<file path="src/rtl/tri_setup_if.sv">
// tri_setup_if: triangle-in / setup-record-out handshake bundle.
// master drives triangles and accepts records; slave is the setup stage.
interface tri_setup_if #(
   parameter int COORD_W = 10,
   parameter int CNT_W   = 16
);
   logic                        tri_valid;
   logic                        tri_ready;
   logic [COORD_W-1:0]          ax, ay, bx, by, cx, cy;
   logic                        setup_valid;
   logic                        setup_ready;
   logic [COORD_W-1:0]          min_x, max_x, min_y, max_y;
   logic signed [COORD_W:0]     e0_a, e1_a, e2_a;
   logic signed [COORD_W:0]     e0_b, e1_b, e2_b;
   logic signed [2*COORD_W+1:0] e0_c, e1_c, e2_c;
   logic signed [2*COORD_W+3:0] area2;
   logic [CNT_W-1:0]            drop_cnt;

   modport master (
      output tri_valid, ax, ay, bx, by, cx, cy, setup_ready,
      input  tri_ready, setup_valid, min_x, max_x, min_y, max_y,
      input  e0_a, e1_a, e2_a, e0_b, e1_b, e2_b, e0_c, e1_c, e2_c,
      input  area2, drop_cnt
   );

   modport slave (
      input  tri_valid, ax, ay, bx, by, cx, cy, setup_ready,
      output tri_ready, setup_valid, min_x, max_x, min_y, max_y,
      output e0_a, e1_a, e2_a, e0_b, e1_b, e2_b, e0_c, e1_c, e2_c,
      output area2, drop_cnt
   );
endinterface

</file>
<file path="src/rtl/tri_setup.sv">
// tri_setup: bbox, edge functions and doubled area for one triangle at a time.
// Define TRI_BACKFACE_CULL_EN to drop clockwise triangles instead of flipping them.
module tri_setup #(
   parameter int SCR_W   = 640,
   parameter int SCR_H   = 400,
   parameter int COORD_W = 10,
   parameter int CNT_W   = 16
) (
   input logic        clk,
   input logic        rst_n,
   tri_setup_if.slave bus
);
   localparam int EW = COORD_W + 1;
   localparam int CW = 2 * COORD_W + 2;
   localparam int AW = 2 * COORD_W + 4;
   localparam logic [COORD_W-1:0] XLIM = COORD_W'(SCR_W - 1);
   localparam logic [COORD_W-1:0] YLIM = COORD_W'(SCR_H - 1);

   typedef enum logic [2:0] {
      S_IDLE, S_C0, S_C1, S_C2, S_AREA, S_OUT
   } state_t;

   state_t state;

   logic [COORD_W-1:0]   vax, vay, vbx, vby, vcx, vcy;
   logic signed [EW-1:0] a0, a1, a2, b0, b1, b2;
   logic signed [CW-1:0] c0, c1, c2;
   logic signed [AW-1:0] area;
   logic [COORD_W-1:0]   m0x, m0y, m1x, m1y;
   logic [2*COORD_W-1:0] p0, p1;
   logic signed [CW-1:0] cdiff;
   logic signed [AW-1:0] area_sum;
   logic [COORD_W-1:0]   bb_min_x, bb_max_x, bb_min_y, bb_max_y;
   logic                 drop;

   function automatic logic signed [EW-1:0] diff(
      input logic [COORD_W-1:0] p, q);
      return $signed({1'b0, p}) - $signed({1'b0, q});
   endfunction

   function automatic logic [COORD_W-1:0] min3(
      input logic [COORD_W-1:0] p, q, r);
      logic [COORD_W-1:0] m;
      m = (p < q) ? p : q;
      return (r < m) ? r : m;
   endfunction

   function automatic logic [COORD_W-1:0] max3(
      input logic [COORD_W-1:0] p, q, r);
      logic [COORD_W-1:0] m;
      m = (p > q) ? p : q;
      return (r > m) ? r : m;
   endfunction

   function automatic logic [COORD_W-1:0] clip(
      input logic [COORD_W-1:0] v, lim);
      return (v > lim) ? lim : v;
   endfunction

   // One multiplier pair, time-shared across the three edge constants
   always_comb begin
      m0x = '0;
      m0y = '0;
      m1x = '0;
      m1y = '0;
      unique case (state)
         S_C0: begin m0x = vbx; m0y = vcy; m1x = vcx; m1y = vby; end
         S_C1: begin m0x = vcx; m0y = vay; m1x = vax; m1y = vcy; end
         S_C2: begin m0x = vax; m0y = vby; m1x = vbx; m1y = vay; end
         default: ;
      endcase
   end

   assign p0 = {{COORD_W{1'b0}}, m0x} * {{COORD_W{1'b0}}, m0y};
   assign p1 = {{COORD_W{1'b0}}, m1x} * {{COORD_W{1'b0}}, m1y};
   assign cdiff = $signed({2'b00, p0}) - $signed({2'b00, p1});
   assign area_sum = AW'(c0) + AW'(c1) + AW'(c2);

   assign bb_min_x = clip(min3(vax, vbx, vcx), XLIM);
   assign bb_max_x = clip(max3(vax, vbx, vcx), XLIM);
   assign bb_min_y = clip(min3(vay, vby, vcy), YLIM);
   assign bb_max_y = clip(max3(vay, vby, vcy), YLIM);

`ifdef TRI_BACKFACE_CULL_EN
   assign drop = (area == '0) || area[AW-1];
`else
   assign drop = (area == '0);
`endif

   always_ff @(posedge clk or negedge rst_n) begin
      if (!rst_n) begin
         state           <= S_IDLE;
         {vax, vay, vbx, vby, vcx, vcy} <= '0;
         {a0, a1, a2, b0, b1, b2} <= '0;
         {c0, c1, c2}    <= '0;
         area            <= '0;
         bus.tri_ready   <= 1'b1;
         bus.setup_valid <= 1'b0;
         bus.min_x       <= '0;
         bus.max_x       <= '0;
         bus.min_y       <= '0;
         bus.max_y       <= '0;
         bus.e0_a        <= '0;
         bus.e1_a        <= '0;
         bus.e2_a        <= '0;
         bus.e0_b        <= '0;
         bus.e1_b        <= '0;
         bus.e2_b        <= '0;
         bus.e0_c        <= '0;
         bus.e1_c        <= '0;
         bus.e2_c        <= '0;
         bus.area2       <= '0;
         bus.drop_cnt    <= '0;
      end else begin
         unique case (state)
            S_IDLE: if (bus.tri_valid) begin
               vax           <= bus.ax;
               vay           <= bus.ay;
               vbx           <= bus.bx;
               vby           <= bus.by;
               vcx           <= bus.cx;
               vcy           <= bus.cy;
               bus.tri_ready <= 1'b0;
               state         <= S_C0;
            end
            S_C0: begin
               a0    <= diff(vby, vcy);
               b0    <= diff(vcx, vbx);
               c0    <= cdiff;
               state <= S_C1;
            end
            S_C1: begin
               a1    <= diff(vcy, vay);
               b1    <= diff(vax, vcx);
               c1    <= cdiff;
               state <= S_C2;
            end
            S_C2: begin
               a2    <= diff(vay, vby);
               b2    <= diff(vbx, vax);
               c2    <= cdiff;
               state <= S_AREA;
            end
            S_AREA: begin
               area  <= area_sum;
               state <= S_OUT;
            end
            S_OUT: if (!bus.setup_valid) begin
               if (drop) begin
                  if (bus.drop_cnt != '1)
                     bus.drop_cnt <= bus.drop_cnt + CNT_W'(1);
                  bus.tri_ready <= 1'b1;
                  state         <= S_IDLE;
               end else begin
                  bus.min_x       <= bb_min_x;
                  bus.max_x       <= bb_max_x;
                  bus.min_y       <= bb_min_y;
                  bus.max_y       <= bb_max_y;
`ifdef TRI_BACKFACE_CULL_EN
                  bus.e0_a        <= a0;
                  bus.e1_a        <= a1;
                  bus.e2_a        <= a2;
                  bus.e0_b        <= b0;
                  bus.e1_b        <= b1;
                  bus.e2_b        <= b2;
                  bus.e0_c        <= c0;
                  bus.e1_c        <= c1;
                  bus.e2_c        <= c2;
                  bus.area2       <= area;
`else
                  // Clockwise input: flip every sign so inside stays E>=0
                  bus.e0_a        <= area[AW-1] ? -a0 : a0;
                  bus.e1_a        <= area[AW-1] ? -a1 : a1;
                  bus.e2_a        <= area[AW-1] ? -a2 : a2;
                  bus.e0_b        <= area[AW-1] ? -b0 : b0;
                  bus.e1_b        <= area[AW-1] ? -b1 : b1;
                  bus.e2_b        <= area[AW-1] ? -b2 : b2;
                  bus.e0_c        <= area[AW-1] ? -c0 : c0;
                  bus.e1_c        <= area[AW-1] ? -c1 : c1;
                  bus.e2_c        <= area[AW-1] ? -c2 : c2;
                  bus.area2       <= area[AW-1] ? -area : area;
`endif
                  bus.setup_valid <= 1'b1;
               end
            end else if (bus.setup_ready) begin
               bus.setup_valid <= 1'b0;
               bus.tri_ready   <= 1'b1;
               state           <= S_IDLE;
            end
            default: state <= S_IDLE;
         endcase
      end
   end
endmodule

</file>
<file path="src/flat_wrapper.sv">
// flat-port wrapper written by rule: the top's interface ports become plain ports
module tri_setup_flat 
#(
   parameter int SCR_W   = 640,
   parameter int SCR_H   = 400,
   parameter int COORD_W = 10,
   parameter int CNT_W   = 16
)
  (clk, rst_n, bus_tri_valid, bus_ax, bus_ay, bus_bx, bus_by, bus_cx, bus_cy, bus_setup_ready, bus_tri_ready, bus_setup_valid, bus_min_x, bus_max_x, bus_min_y, bus_max_y, bus_e0_a, bus_e1_a, bus_e2_a, bus_e0_b, bus_e1_b, bus_e2_b, bus_e0_c, bus_e1_c, bus_e2_c, bus_area2, bus_drop_cnt);
  tri_setup_if #(.COORD_W(COORD_W), .CNT_W(CNT_W)) bus_i ();
  input logic clk;
  input logic rst_n;
  input wire logic [$bits(bus_i.tri_valid)-1:0] bus_tri_valid;
  input wire logic [$bits(bus_i.ax)-1:0] bus_ax;
  input wire logic [$bits(bus_i.ay)-1:0] bus_ay;
  input wire logic [$bits(bus_i.bx)-1:0] bus_bx;
  input wire logic [$bits(bus_i.by)-1:0] bus_by;
  input wire logic [$bits(bus_i.cx)-1:0] bus_cx;
  input wire logic [$bits(bus_i.cy)-1:0] bus_cy;
  input wire logic [$bits(bus_i.setup_ready)-1:0] bus_setup_ready;
  output wire logic [$bits(bus_i.tri_ready)-1:0] bus_tri_ready;
  output wire logic [$bits(bus_i.setup_valid)-1:0] bus_setup_valid;
  output wire logic [$bits(bus_i.min_x)-1:0] bus_min_x;
  output wire logic [$bits(bus_i.max_x)-1:0] bus_max_x;
  output wire logic [$bits(bus_i.min_y)-1:0] bus_min_y;
  output wire logic [$bits(bus_i.max_y)-1:0] bus_max_y;
  output wire logic [$bits(bus_i.e0_a)-1:0] bus_e0_a;
  output wire logic [$bits(bus_i.e1_a)-1:0] bus_e1_a;
  output wire logic [$bits(bus_i.e2_a)-1:0] bus_e2_a;
  output wire logic [$bits(bus_i.e0_b)-1:0] bus_e0_b;
  output wire logic [$bits(bus_i.e1_b)-1:0] bus_e1_b;
  output wire logic [$bits(bus_i.e2_b)-1:0] bus_e2_b;
  output wire logic [$bits(bus_i.e0_c)-1:0] bus_e0_c;
  output wire logic [$bits(bus_i.e1_c)-1:0] bus_e1_c;
  output wire logic [$bits(bus_i.e2_c)-1:0] bus_e2_c;
  output wire logic [$bits(bus_i.area2)-1:0] bus_area2;
  output wire logic [$bits(bus_i.drop_cnt)-1:0] bus_drop_cnt;
  assign bus_i.tri_valid = bus_tri_valid;
  assign bus_i.ax = bus_ax;
  assign bus_i.ay = bus_ay;
  assign bus_i.bx = bus_bx;
  assign bus_i.by = bus_by;
  assign bus_i.cx = bus_cx;
  assign bus_i.cy = bus_cy;
  assign bus_i.setup_ready = bus_setup_ready;
  assign bus_tri_ready = bus_i.tri_ready;
  assign bus_setup_valid = bus_i.setup_valid;
  assign bus_min_x = bus_i.min_x;
  assign bus_max_x = bus_i.max_x;
  assign bus_min_y = bus_i.min_y;
  assign bus_max_y = bus_i.max_y;
  assign bus_e0_a = bus_i.e0_a;
  assign bus_e1_a = bus_i.e1_a;
  assign bus_e2_a = bus_i.e2_a;
  assign bus_e0_b = bus_i.e0_b;
  assign bus_e1_b = bus_i.e1_b;
  assign bus_e2_b = bus_i.e2_b;
  assign bus_e0_c = bus_i.e0_c;
  assign bus_e1_c = bus_i.e1_c;
  assign bus_e2_c = bus_i.e2_c;
  assign bus_area2 = bus_i.area2;
  assign bus_drop_cnt = bus_i.drop_cnt;
  tri_setup #(.SCR_W(SCR_W), .SCR_H(SCR_H), .COORD_W(COORD_W), .CNT_W(CNT_W)) u_core (.clk(clk), .rst_n(rst_n), .bus(bus_i));
endmodule
</file>
<file path="config.mk">
export PLATFORM = asap7
export DESIGN_NAME = tri_setup_flat
export DESIGN_NICKNAME = d
export VERILOG_FILES = /design/src/rtl/tri_setup_if.sv /design/src/rtl/tri_setup.sv /design/src/flat_wrapper.sv
export SDC_FILE = /design/constraint.sdc
export NUM_CORES = 2
export LEC_CHECK = 0
export ABC_CLOCK_PERIOD_IN_PS = 1680
export BUFFER_PORTS_ARGS = -buffer_cell BUFx2_ASAP7_75t_R
export CORE_MARGIN = 2
export CORE_UTILIZATION = 25
export CORNER = WC
export DETAILED_ROUTE_END_ITERATION = 6
export PLACE_DENSITY = 0.41
export SLEW_MARGIN = 20
export SYNTH_ARGS = -nofsm -noshare
export SYNTH_HDL_FRONTEND = slang
export SYNTH_SLANG_ARGS = --single-unit
</file>
<file path="constraint.sdc">
# times in ps, capacitances in fF
create_clock -name clk -period 1680 [get_ports clk]
set_clock_uncertainty 15 [all_clocks]
set_input_delay 252 -clock clk [delete_from_list [all_inputs] [get_ports clk]]
set_output_delay 252 -clock clk [all_outputs]
set_load 3 [all_outputs]
</file>
==> parameters.txt <==
Parameter                              Value

Outcome
  Status    finished, final reports clean

Global routing
  Number of global-route vias before repair    32,760
  GR Overflow Total    0
  Gr usage total    7.468%
  Pin count of the biggest net entering global routing    just over 70
  Global-route wire length before repair    22.31 mm

STA
  Final cycle utilization of the critical path    between 90% and 100%
  Actual slew at the worst max-slew pin    233.8 ps
  Final number of hold-violating endpoints    0
  Final sum of negative setup slack    0 ps
  Setup repair after global routing missed its margin    true
  Relative slew slack    26.94%
  Slew Limit Fails    0
  Max Clock Freq    609.5 MHz
  Final critical path time including I/O delays and setup    roughly 1600 ps
  Final setup violation count    0
  Hold_ws    67.67 ps

Route
  DRT Wirelength    15.76 mm
  Drt via density    just over 7
  Count of routing violations after the opening detailed-route iteration    856
  Count of vias placed by the detailed router    around 38,000
  Length of the first detailed-routing pass in iterations    4
  Routed WL per cell    3.024 um
  DRC viols    0
  Final ANT Viol Nets    0

Finish
  Final Core Density    between 20% and 30%
  Fraction of final layout cells with drive strength greater than 1    33.79%
  Post-Layout Inst Area    588.6 um2
  Filler cell count in the final layout    9,946
  Area taken by flip-flops and latches    roughly 160 um2
  Relative area change from synthesis to final layout    13.40%
  Number of nets in the final layout    a little over 5,000
  Antenna diode count    0
  Footprint of the multi-input gates    308.4 um2

Synthesis
  Largest cells by area after synthesis    DFFASRHQNx1 31%, FAx1 8.1%, XNOR2x2 7.4%, AO21x1 6.3%, INVx1 5.5%
  Primary FF master, synth    DFFASRHQNx1
  Area fraction of the dominant cell type after synthesis    31.11%
  Number of distinct standard cells referenced by the synthesized netlist    53
  Proportion of register bits with asynchronous set or reset after synthesis    100.0%
  Synthesized instance count    approximately 4,000
  Leading cell type by number of instances after synthesis    INVx1
  Synthesized cell area    519.0 um2
  Part of the Yosys area used for sequential elements    a little under a third
  Count of synthesis-stage warnings from yosys    1
  Post-synthesis area per instance    0.1286 um2
  Commonest cells in the netlist    648 x INVx1, 426 x DFFASRHQNx1, 374 x AO21x1
  Cell taking the most area after synthesis    DFFASRHQNx1
  Count of state elements after synthesis    426

Placement
  Half-perimeter wire length of the detailed placement result    12.66 mm
  Number of buffers added on ports    274
  Placer Congestion    0.5841
  Instance area at placement    567.1 um2

Setup path
  Maximum cell stage delay along the critical path    about 110 ps
  R2R depth    32
  Crit-path most repeated cell    FAx1
  Worst reg2reg startpoint    u_core.state[1]
  Element type at the critical path start    flip-flop
  Cell type of the slowest stage on the worst timing path    DFFASRHQNx1
  Endpoint of the most critical register-to-register path    u_core.c1[19]
  Critical path endpoint category    flip-flop
  Critical path arrival    1711 ps
  Required time of the critical path    between 1500 and 2000 ps
  Setup Crit Path Kind    reg -> reg
  Slack of the worst reg-to-reg path    39 ps
  CP max FO    18

Clock tree
  Clock transition at the register clock pins on the worst setup and hold paths after CTS    23 ps
  TritonCTS clock tree    done
  Buffer levels on the longest clock path    3
  Buffer cell driving the clock tree root    BUFx16f
  Total number of clock tree sinks    426
  Worst skew pair latency    130 ps
  H-tree lvl count    1
  Total clock buffers created by CTS    28

Floorplan
  Floorplan die height    49.56 um
  Area of the die    0.002457 mm2
  IO Count    278
  Standard cell core area    0.002062 mm2
  Die outline width    49.56 um
  Initial core utilization    around 25%
  Std-Cell Rows    168

Hold path
  Endpoint, Worst Hold    u_core.bus.tri_ready
  Hold depth    1
  Startpoint of the worst hold path    u_core.bus.tri_ready
  Type of the worst min-delay path    reg -> reg

Run
  Max capacitance violation total    0
## critical path: cells and delay by family, from the launching register on
| kind | cells | cell delay, ps |
|---|---|---|
| DFF | 1 | 114 |
| xor gates and xnor gates | 4 | 216 |
| adders and majority gates | 6 | 433 |
| AOI/OAI and AO/OA | 7 | 284 |
| and+or+nand+nor | 7 | 229 |
| buffers and inverters | 8 | 302 |
## timing repair
item / 4_1_cts / 5_1_grt
hold endpoints to repair: 0 / 0
resized for setup: 0 / 23
setup endpoints to repair: 15 / 15
hold buffers: 0 / 0
cloned: 0 / 1
setup buffers: 7 / 33
pin swaps: 5 / 34
## state kept, by name (all words and copies together), names as in the netlist, 16 cells and up
signal and cells:
u_core.c1 21, u_core.bus.e2_c 22, u_core.bus.e1_c 22, u_core.bus.e0_c 22
u_core.area 23, u_core.bus.drop_cnt 16, u_core.c0 21, u_core.c2 21
u_core.bus.area2 23
## worst max path at each step
stage          cells after the start            end            start
2_1_floorplan                     34  u_core.c2[19]  u_core.state[1]
3_3_place_gp                      29  u_core.c0[19]  u_core.state[1]
3_5_place_dp                      29  u_core.c2[19]  u_core.state[1]
4_1_cts                           30  u_core.c0[19]  u_core.state[1]
5_1_grt                           30  u_core.c2[19]  u_core.state[1]
6_report                          32  u_core.c1[19]  u_core.state[1]
## metal layers
metal / wire length [um] / vias up / global-route usage, %
M3: 7251 / 1481 / 14.27
M2: 6966 / 22710 / 19.10
M1: - / 13520 / -
M5: 397 / 0 / 1.213
M6: 0 / 0 / 0
M4: 1146 / 223 / 1.838
M7: 0 / - / 0
## per-stage QoR
step           setup WS, ps  instances
6_report              39.19       5212
4_1_cts             0.08527       5168
3_5_place_dp         -70.92       5109
2_1_floorplan         2.117       4463
3_3_place_gp         -64.17       5109
5_1_grt              -21.66       5212
## cells by family after synthesis
group | Yosys count | synth area share [%]
DFF | 426 | 31.11
AOI/OAI and AO/OA | 910 | 18.64
buffers and inverters | 914 | 9.534
and+or+nand+nor | 1154 | 19.96
xor gates and xnor gates | 337 | 10.43
adders and majority gates | 293 | 10.30
other | 2 | 0.01685
## final cells by class
cell class	instances	area share (%)
multi-input combinational	2694	52.40
tap	421	2.086
timing repair buffer	540	7.265
inverter	650	4.840
tie	429	3.188
clock buffer	45	2.546
sequential	426	27.44
clock inverter	7	0.2427
## cell usage in the layout, fill, tap and decap left out, drive strengths merged, types with 34 or more instances in the layout
master,count
INV,654
BUF,585
DFFASRHQN,426
TIEHI,426
AO21,376
NAND2,314
XNOR2,243
AND3,235
OA21,217
FA,206
AND2,205
NOR2,170
XOR2,94
OR3,92
MAJ,87
OAI21,72
AOI21,68
OR2,62
OA211,62
AND4,34
Power is not shown: default switching activity piles up to over one toggle a cycle in this logic, so the estimate is an artifact.
